`config.mk`:
```
export PLATFORM = ihp-sg13g2
export DESIGN_NAME = dual_slope_counter_flat
export DESIGN_NICKNAME = d
export VERILOG_FILES = /design/src/rtl/dual_slope_pkg.sv /design/src/rtl/dual_slope_counter_if.sv /design/src/rtl/sat_counter.sv /design/src/rtl/dual_slope_counter.sv /design/src/flat_wrapper.sv
export SDC_FILE = /design/constraint.sdc
export NUM_CORES = 1
export LEC_CHECK = 0
export ABC_AREA = 1
export BUFFER_PORTS_ARGS = -buffer_cell sg13g2_buf_4
export CAP_MARGIN = 0
export CORE_ASPECT_RATIO = 0.8
export CORE_MARGIN = 17
export CORE_UTILIZATION = 31
export DETAILED_ROUTE_END_ITERATION = 7
export RECOVER_POWER = 50
export REMOVE_ABC_BUFFERS = 1
export SYNTH_ARGS = -nofsm -noshare
export SYNTH_HDL_FRONTEND = slang
export SYNTH_SLANG_ARGS = --single-unit
```
`constraint.sdc`:
```
create_clock -name clk -period 2.9 [get_ports clk]
set_clock_uncertainty 0.05 [all_clocks]
set_input_delay 0.58 -clock clk [delete_from_list [all_inputs] [get_ports clk]]
set_output_delay 0.58 -clock clk [all_outputs]
set_load 0.03 [all_outputs]
```
`src/rtl/dual_slope_pkg.sv`:
```
// Shared types and defaults for the dual-slope ADC slice.
// Holds FSM state enum and default WIDTH/N_INT constants.
package dual_slope_pkg;

  localparam int WIDTH_DEF = 12;
  localparam int N_INT_DEF = 1000;

  typedef enum logic [1:0] {
    ST_IDLE,
    ST_INT,
    ST_DEINT,
    ST_DONE
  } state_e;

endpackage

```
`src/rtl/dual_slope_counter_if.sv`:
```
// Sequencer <-> counter bundle for the dual-slope ADC.
// master = sequencer side, slave = counter/result datapath.
interface dual_slope_counter_if
  import dual_slope_pkg::*;
#(
  parameter int WIDTH = WIDTH_DEF
);

  logic             clear;
  logic             enable_counting;
  logic             load;
  logic             finished_counting;
  logic [WIDTH-1:0] result;
  logic             result_valid;
  logic             overflow;
  logic             seq_error;

  modport master (
    output clear,
    output enable_counting,
    output load,
    input  finished_counting,
    input  result,
    input  result_valid,
    input  overflow,
    input  seq_error
  );

  modport slave (
    input  clear,
    input  enable_counting,
    input  load,
    output finished_counting,
    output result,
    output result_valid,
    output overflow,
    output seq_error
  );

endinterface

```
`src/rtl/sat_counter.sv`:
```
// WIDTH-bit counter: sync clear, enable, saturation, sticky sat.
// Ports: clk, rst_n, clr, inc -> count, sat.
module sat_counter #(
  parameter int WIDTH = 8
) (
  input  logic             clk,
  input  logic             rst_n,
  input  logic             clr,
  input  logic             inc,
  output logic [WIDTH-1:0] count,
  output logic             sat
);

  localparam logic [WIDTH-1:0] MAX = '1;

  always_ff @(posedge clk or negedge rst_n) begin
    if (!rst_n) begin
      count <= '0;
      sat   <= 1'b0;
    end else if (clr) begin
      count <= '0;
      sat   <= 1'b0;
    end else if (inc) begin
      // Increment past MAX is swallowed and flagged.
      if (count == MAX) sat <= 1'b1;
      else count <= count + 1'b1;
    end
  end

endmodule

```
`src/rtl/dual_slope_counter.sv`:
```
// Dual-slope ADC counter: integrate, de-integrate, latch result.
// Ports: clk, rst_n, bus (slave: clear/enable/load in, status out).
module dual_slope_counter
  import dual_slope_pkg::*;
#(
  parameter int WIDTH = WIDTH_DEF,
  parameter int N_INT = N_INT_DEF
) (
  input  logic                 clk,
  input  logic                 rst_n,
  dual_slope_counter_if.slave  bus
);

  localparam logic [WIDTH-1:0] TERM = WIDTH'(N_INT - 1);

  state_e           state_q;
  state_e           state_d;
  logic [WIDTH-1:0] count;
  logic             sat;
  logic             cnt_clr;
  logic             cnt_inc;
  logic             term_hit;
  logic             accept_load;
  logic             bad_load;

  logic             fin_q;
  logic [WIDTH-1:0] result_q;
  logic             valid_q;
  logic             ovf_q;
  logic             err_q;

  sat_counter #(
    .WIDTH(WIDTH)
  ) u_cnt (
    .clk  (clk),
    .rst_n(rst_n),
    .clr  (cnt_clr),
    .inc  (cnt_inc),
    .count(count),
    .sat  (sat)
  );

  always_ff @(posedge clk or negedge rst_n) begin
    if (!rst_n) state_q <= ST_IDLE;
    else        state_q <= state_d;
  end

  always_comb begin
    state_d     = state_q;
    cnt_clr     = bus.clear;
    cnt_inc     = 1'b0;
    term_hit    = 1'b0;
    accept_load = 1'b0;
    bad_load    = 1'b0;
    if (bus.clear) begin
      state_d = ST_IDLE;
    end else begin
      unique case (state_q)
        ST_IDLE: begin
          bad_load = bus.load;
          if (bus.enable_counting) begin
            cnt_inc = 1'b1;
            state_d = ST_INT;
          end
        end
        ST_INT: begin
          bad_load = bus.load;
          if (bus.enable_counting) begin
            // Terminal edge reuses the counter for de-integrate.
            if (count == TERM) begin
              term_hit = 1'b1;
              cnt_clr  = 1'b1;
              state_d  = ST_DEINT;
            end else begin
              cnt_inc = 1'b1;
            end
          end
        end
        ST_DEINT: begin
          if (bus.load) begin
            accept_load = 1'b1;
            state_d     = ST_DONE;
          end else begin
            cnt_inc = bus.enable_counting;
          end
        end
        ST_DONE: ;
        default: state_d = ST_IDLE;
      endcase
    end
  end

  always_ff @(posedge clk or negedge rst_n) begin
    if (!rst_n) begin
      fin_q    <= 1'b0;
      result_q <= '0;
      valid_q  <= 1'b0;
      ovf_q    <= 1'b0;
      err_q    <= 1'b0;
    end else begin
      valid_q <= accept_load;
      if (accept_load) begin
        result_q <= count;
        ovf_q    <= sat;
      end
      if (bus.clear) begin
        fin_q <= 1'b0;
        err_q <= 1'b0;
      end else begin
        if (term_hit) fin_q <= 1'b1;
        if (bad_load) err_q <= 1'b1;
      end
    end
  end

  assign bus.finished_counting = fin_q;
  assign bus.result            = result_q;
  assign bus.result_valid      = valid_q;
  assign bus.overflow          = ovf_q;
  assign bus.seq_error         = err_q;

endmodule

```
`src/flat_wrapper.sv`:
```
// flat-port wrapper written by rule: the top's interface ports become plain ports
module dual_slope_counter_flat import dual_slope_pkg::*;
#(
  parameter int WIDTH = WIDTH_DEF,
  parameter int N_INT = N_INT_DEF
)
  (clk, rst_n, bus_clear, bus_enable_counting, bus_load, bus_finished_counting, bus_result, bus_result_valid, bus_overflow, bus_seq_error);
  dual_slope_counter_if #(.WIDTH(WIDTH)) bus_i ();
  input  logic clk;
  input  logic rst_n;
  input wire logic [$bits(bus_i.clear)-1:0] bus_clear;
  input wire logic [$bits(bus_i.enable_counting)-1:0] bus_enable_counting;
  input wire logic [$bits(bus_i.load)-1:0] bus_load;
  output wire logic [$bits(bus_i.finished_counting)-1:0] bus_finished_counting;
  output wire logic [$bits(bus_i.result)-1:0] bus_result;
  output wire logic [$bits(bus_i.result_valid)-1:0] bus_result_valid;
  output wire logic [$bits(bus_i.overflow)-1:0] bus_overflow;
  output wire logic [$bits(bus_i.seq_error)-1:0] bus_seq_error;
  assign bus_i.clear = bus_clear;
  assign bus_i.enable_counting = bus_enable_counting;
  assign bus_i.load = bus_load;
  assign bus_finished_counting = bus_i.finished_counting;
  assign bus_result = bus_i.result;
  assign bus_result_valid = bus_i.result_valid;
  assign bus_overflow = bus_i.overflow;
  assign bus_seq_error = bus_i.seq_error;
  dual_slope_counter #(.WIDTH(WIDTH), .N_INT(N_INT)) u_core (.clk(clk), .rst_n(rst_n), .bus(bus_i));
endmodule
```
==> results.py, run 1 <==
metrics = {
    "timing": {
        "maxSlewHeadroom": 0.887,
        "timing.final.crit_share": 0.508,
        "setup_viol": 0,
        "drv_slew": 0,
        "holdWs_ns": 0.242,
        "final.min_clock_period_ns": 1.47,
        "max_freq_ghz": 0.679,
        "fin_tns_setup_ns": 0,
        "hold_viol_final": 0,
        "drv_fanout": 0,
        "finalWorstSetupSlack_ns": 1.43,
        "worstMarginPinSlew_ns": 0.283,
        "rsz0062_at_grt": "no",
    },
    "synthesis": {
        "ys_seq_elements": 31,
        "yosys_warnings": 1,
        "syn_inst": 186,
        "ys_types": 19,
        "avgSynthCellArea_um2": 15.2,
        "synthesis.area_um2": 2840,
        "seq_area_frac_synth": 0.536,
    },
    "clocking": {
        "cts_sinks": 31,
        "holdBufCountCts": 0,
        "clock_path_buffers": 2,
        "cts_made_buffers": 9,
        "clk_pin_slew_ns": 0.03,
        "cts-root-buf": "buf_4",
        "cts_setup_buffers": 0,
        "clock_latency_ns": 0.22,
        "cts_resized": 0,
        "cts_tree": "built",
        "cts.htree.levels": 3,
    },
    "layout": {
        "fin_cells": 221,
        "nNetsFinal": 227,
        "insertedDiodeCount": 0,
        "area_growth_pct": 14.5,
        "final_core_util": 0.367,
        "nFillCells": 594,
        "final_layout_size_suffix_gt1_frac": 0.140,
    },
    "floorplan": {
        "core_area_um2": 8860,
        "ios": 21,
        "tap_cells": 0,
        "die_w_um": 141,
        "num_rows": 22,
        "dieArea_um2": 16800,
        "chipHeight_um": 120,
        "initial_core_util": 0.320,
    },
    "detailed_routing": {
        "wirelength_um": 4640,
        "num_vias": 1275,
        "drcViolationCount": 0,
        "final_antenna_net_count": 0,
        "drt_iter0_drc": 44,
        "drt_pass1_iterations": 4,
        "avgRoutedWirePerCell_um": 21.0,
        "avgViaCountPerCell": 5.77,
    },
    "global_route": {
        "grt_usage": 0.0410,
        "grt_first_pass_wirelength_um": 7480,
        "grt_start_max_net_pins": 9,
        "first_global_vias": 1265,
        "antenna_found_initial": 0,
        "grt.overflow.total": 0,
    },
    "placement": {
        "placedCellCount": 211,
        "port_buffers": 20,
        "dpl_worst_slack_ns": 1.23,
        "routabilityCongestion": 0.452,
        "dp_hpwl_um": 3630,
    },
    "setup_path": {
        "crit_path_start_kind": "register",
        "cp_slowest_stage_delay_ns": 0.22,
        "required_ns": 2.95,
        "critPathKind": "reg2reg",
        "cpMaxStageDelayCell": "dfrbpq_1",
        "critPathMaxFanout": 8,
        "worstPathCellList": "inv_1, nand2_1, nor3_1, nand2_1, nor2_1, nor2_1, buf_1, buf_1, buf_1, nand3_1, nand2_1",
        "crit_path_end_kind": "register",
        "critical_path_arrival_ns": 1.52,
    },
    "power": {
        "power_density_nw_per_um2": 254,
        "peakVddDrop_mv": 4.40,
        "p_leak_nw": 360,
    },
    "min_path": {
        "worstHoldPathType": "reg2reg",
    },
    "run": {
        "drv_cap": 0,
    },
    "outcome": {
        "outcome": "finished clean",
    },
}
## layer usage
layer | global-route usage | vias up | wire, um
Metal1 | - | 697 | -
Metal2 | 0.0997 | 561 | 2300
Metal3 | 0.0680 | 15 | 2270
Metal4 | 0 | 2 | 69
Metal5 | 0 | - | 1
## cell type report
| class | count | area (um2) | share of cell area |
|---|---|---|---|
| timing repair buffer | 31 | 341 | 0.105 |
| multi-input combinational | 129 | 1140 | 0.351 |
| clock buffer | 9 | 131 | 0.0402 |
| sequential | 31 | 1520 | 0.468 |
| inverter | 20 | 111 | 0.0341 |
| clock inverter | 1 | 5.44 | 0.00168 |
## through the flow
| step | power [W] | cell area [um2] |
|---|---|---|
| finish | 0.000826 | 3250 |
| global route | 0.000856 | 3250 |
| CTS | 0.000833 | 3280 |
| detailed placement | 0.000621 | 3140 |
| global placement | 0.000620 | 3140 |
| floorplan | 0.000604 | 2770 |
## layout by cell type, fill, tap and decap left out, types with 3 or more instances in the layout
cell / n
a21oi_1: 6
buf_1: 15
buf_4: 25
dfrbpq_1: 31
inv_1: 20
mux2_1: 3
nand2_1: 42
nand3_1: 30
nor2_1: 22
nor3_1: 3
o21ai_1: 10
xnor2_1: 5
## sequential cells by signal (all words and copies together), names as in the netlist
| register | flops |
|---|---|
| u_core.state_q | 2 |
| u_core.u_cnt.sat | 1 |
| u_core.bus.finished_counting | 1 |
| u_core.bus.result_valid | 1 |
| u_core.bus.overflow | 1 |
| u_core.u_cnt.count | 12 |
| u_core.bus.seq_error | 1 |
| u_core.bus.result | 12 |
## report_power, final
part	total, W	switching [W]	internal (W)
logic	0.0000271	0.0000188	0.00000833
registers	0.000586	0.00000328	0.000583
clock network	0.000213	0.0000986	0.000114
## cells in the mapped netlist
library cell	count	area, um2
nand2_1	42	305
dfrbpq_1	31	1520
nand3_1	30	272
nor2_1	22	160
inv_1	19	103
o21ai_1	10	90.7
a21oi_1	6	54.4
xnor2_1	5	72.6
buf_1	3	21.8
buf_4	3	43.5
mux2_1	3	54.4
nor3_1	3	27.2
nand2_2	2	21.8
nor3_2	2	32.7
a221oi_1	1	14.5
inv_2	1	7.26
nand4_1	1	10.9
nor2_2	1	10.9
xor2_1	1	14.5
## critical path, delay by kind of cell (launching register included)
kind | cells | cell delay [ns]
AND/OR/NAND/NOR | 7 | 0.43
buffers and inverters | 4 | 0.67
flip-flops | 1 | 0.22
## final timing paths
| check | endpoint | cells past startpoint | slack [ns] | startpoint |
|---|---|---|---|---|
| worst max-delay path | u_core.u_cnt.count[0] | 11 | 1.43 | u_core.u_cnt.count[10] |
| worst min-delay path | u_core.bus.result[4] | 2 | 0.24 | u_core.bus.result[4] |
| worst max register to register | u_core.u_cnt.count[0] | 11 | 1.43 | u_core.u_cnt.count[10] |
| worst min register to register | u_core.bus.result[4] | 2 | 0.24 | u_core.bus.result[4] |
| max in group asynchronous | u_core.bus.result[6] | 3 | 1.74 | rst_n |
| min in group asynchronous | u_core.state_q[0] | 1 | 0.53 | rst_n |
## kinds of logic (layout without fill, tap and decap cells)
kind of cell | after synthesis | in the layout | synth area share
compound gates | 17 | 17 | 0.0563
xor+xnor | 6 | 6 | 0.0307
buf+inv | 26 | 61 | 0.0621
flops | 31 | 31 | 0.536
mux | 3 | 3 | 0.0192
simple gates | 103 | 103 | 0.296
No activity file was read; power rests on OpenSTA's default activity.
==> run 2, diff against run 1 <==
==> constraint.sdc (replaced) <==
create_clock -name clk -period 1.3 [get_ports clk]
set_clock_uncertainty 0.05 [all_clocks]
set_input_delay 0.26 -clock clk [delete_from_list [all_inputs] [get_ports clk]]
set_output_delay 0.26 -clock clk [all_outputs]
set_load 0.03 [all_outputs]
==> results.py, run 2 (synthesized netlist as in run 1, its figures left out) <==
metrics = {
    "setup_path": {
        "worstPathCellList": "nand3_1, inv_1, nand3_1, buf_1, buf_1, nor2_1, nor2_1, nor2_1, nand3_1, nand2_1",
        "reg2reg_slack_ns": 0.08,
        "rr_worst_depth": 10,
        "cp-startpoint": "u_core.u_cnt.count[7]",
        "critPathKind": "reg2reg",
        "critical_path_arrival_ns": 1.28,
        "cpMaxStageDelayCell": "dfrbpq_2",
        "critPathMaxFanout": 3,
        "crit_path_start_kind": "register",
        "required_ns": 1.36,
        "crit_path_end_kind": "register",
        "cp_slowest_stage_delay_ns": 0.20,
        "rr_endpoint": "u_core.u_cnt.count[9]",
        "r2r_start": "u_core.u_cnt.count[7]",
    },
    "timing": {
        "fin_tns_setup_ns": 0,
        "setup_viol": 0,
        "maxSlewHeadroom": 0.892,
        "drv_slew": 0,
        "drv_fanout": 0,
        "final.min_clock_period_ns": 1.22,
        "max_freq_ghz": 0.819,
        "hold_viol_final": 0,
        "timing.final.crit_share": 0.939,
        "worstMarginPinSlew_ns": 0.270,
    },
    "layout": {
        "area_growth_pct": 23.2,
        "final_common_cell": "nand2_1",
        "final_core_util": 0.394,
        "insertedDiodeCount": 0,
        "final_cell_area_um2": 3490,
        "final_layout_size_suffix_gt1_frac": 0.197,
        "final_cell_mix": "nand2_1, buf_1, nand3_1, dfrbpq_1, buf_4",
        "nNetsFinal": 250,
    },
    "detailed_routing": {
        "drt-metal2-wl_um": 2900,
        "wl_metal4_um": 169,
        "avgViaCountPerCell": 5.81,
        "drt_pass1_iterations": 4,
        "final_antenna_net_count": 0,
        "avgRoutedWirePerCell_um": 22.9,
        "drcViolationCount": 0,
        "wirelength_um": 5580,
        "num_vias": 1418,
        "wl_metal3_um": 2510,
        "drt_iter0_drc": 77,
    },
    "floorplan": {
        "core_area_um2": 8860,
        "initial_core_util": 0.320,
        "dieArea_um2": 16800,
        "die_w_um": 141,
        "ios": 21,
        "chipHeight_um": 120,
        "tap_cells": 0,
        "num_rows": 22,
    },
    "min_path": {
        "min_to": "u_core.state_q[1]",
        "worstHoldPathType": "in2reg",
        "holdCritStartpoint": "bus_clear",
        "hold_depth": 2,
    },
    "global_route": {
        "grt_start_max_net_pins": 9,
        "grt.overflow.total": 0,
        "grt_first_pass_wirelength_um": 8650,
        "antenna_found_initial": 0,
        "first_global_vias": 1411,
        "grt_usage": 0.0482,
    },
    "power": {
        "p_leak_nw": 346,
        "peakVddDrop_mv": 3.96,
        "power_density_nw_per_um2": 539,
    },
    "placement": {
        "dp_hpwl_um": 4070,
        "placed_area_um2": 3270,
        "port_buffers": 20,
        "routabilityCongestion": 0.468,
    },
    "clocking": {
        "clock_path_buffers": 2,
        "cts_tree": "built",
        "cts-root-buf": "buf_4",
        "clock_latency_ns": 0.23,
        "cts_sinks": 31,
        "clk_pin_slew_ns": 0.04,
        "cts.htree.levels": 3,
        "cts_made_buffers": 9,
    },
    "outcome": {
        "outcome": "finished clean",
    },
    "run": {
        "drv_cap": 0,
    },
}
run 2: cell types whose count changed in the layout (fill, tap and decap cells not counted), moves of 3 or more:
cell | before | now
buf_2 | 0 | 4
dfrbpq_2 | 0 | 5
buf_8 | 0 | 3
dfrbpq_1 | 31 | 26
nand2_1 | 42 | 38
buf_1 | 15 | 33
nand2_2 | 2 | 6
run 2: power by group:
| part | switching (W) | internal, W |
|---|---|---|
| Sequential | 0.00000531 | 0.00130 |
| Combinational | 0.0000508 | 0.0000325 |
| Clock | 0.000239 | 0.000255 |
| Total | 0.000295 | 0.00159 |
run 2: final cells by class:
class	instances	area, um2
timing repair buffer	54	550
inverter	20	111
multi-input combinational	129	1170
clock inverter	1	5.44
clock buffer	9	131
sequential	31	1530
fill	588	5370
run 2: worst max-delay path by stage:
| stage | end | depth (start not counted) | slack, ns |
|---|---|---|---|
| finish | u_core.u_cnt.count[9] | 10 | 0.08 |
| CTS | u_core.u_cnt.count[6] | 11 | 0.03 |
| floorplan | u_core.u_cnt.count[7] | 9 | -0.05 |
| detailed placement | u_core.u_cnt.count[6] | 9 | -0.02 |
| global route | u_core.u_cnt.count[1] | 8 | -0.04 |
| global placement | u_core.u_cnt.count[0] | 9 | -0.02 |
run 2: timing repair:
item	CTS	global route
pin swaps	1	11
hold buffers	0	0
setup endpoints to repair	10	12
resized for setup	0	17
setup buffers	1	8
run 2: stage by stage:
stage	hold WS, ns	setup WS, ns	power, W	instances
final	0.132	0.0789	0.00188	244
after detailed placement	0.229	-0.0224	0.00139	225
after CTS	0.125	0.0291	0.00189	236
after global routing	0.110	-0.0396	0.00195	244
after floorplan	0.227	-0.0496	0.00135	180
after global placement	0.227	-0.0163	0.00139	225
run 2: worst max-delay path: cells and delay by family (launching register included):
kind	cells	cell delay, ns
buf+inv	3	0.26
flops	1	0.20
simple gates	7	0.60
run 2: layer usage:
metal	track usage	share of wire	vias to the layer above
Metal5	0	0	-
Metal4	0	0.030	0
Metal3	0.0788	0.45	34
Metal2	0.119	0.52	638
Metal1	-	-	746
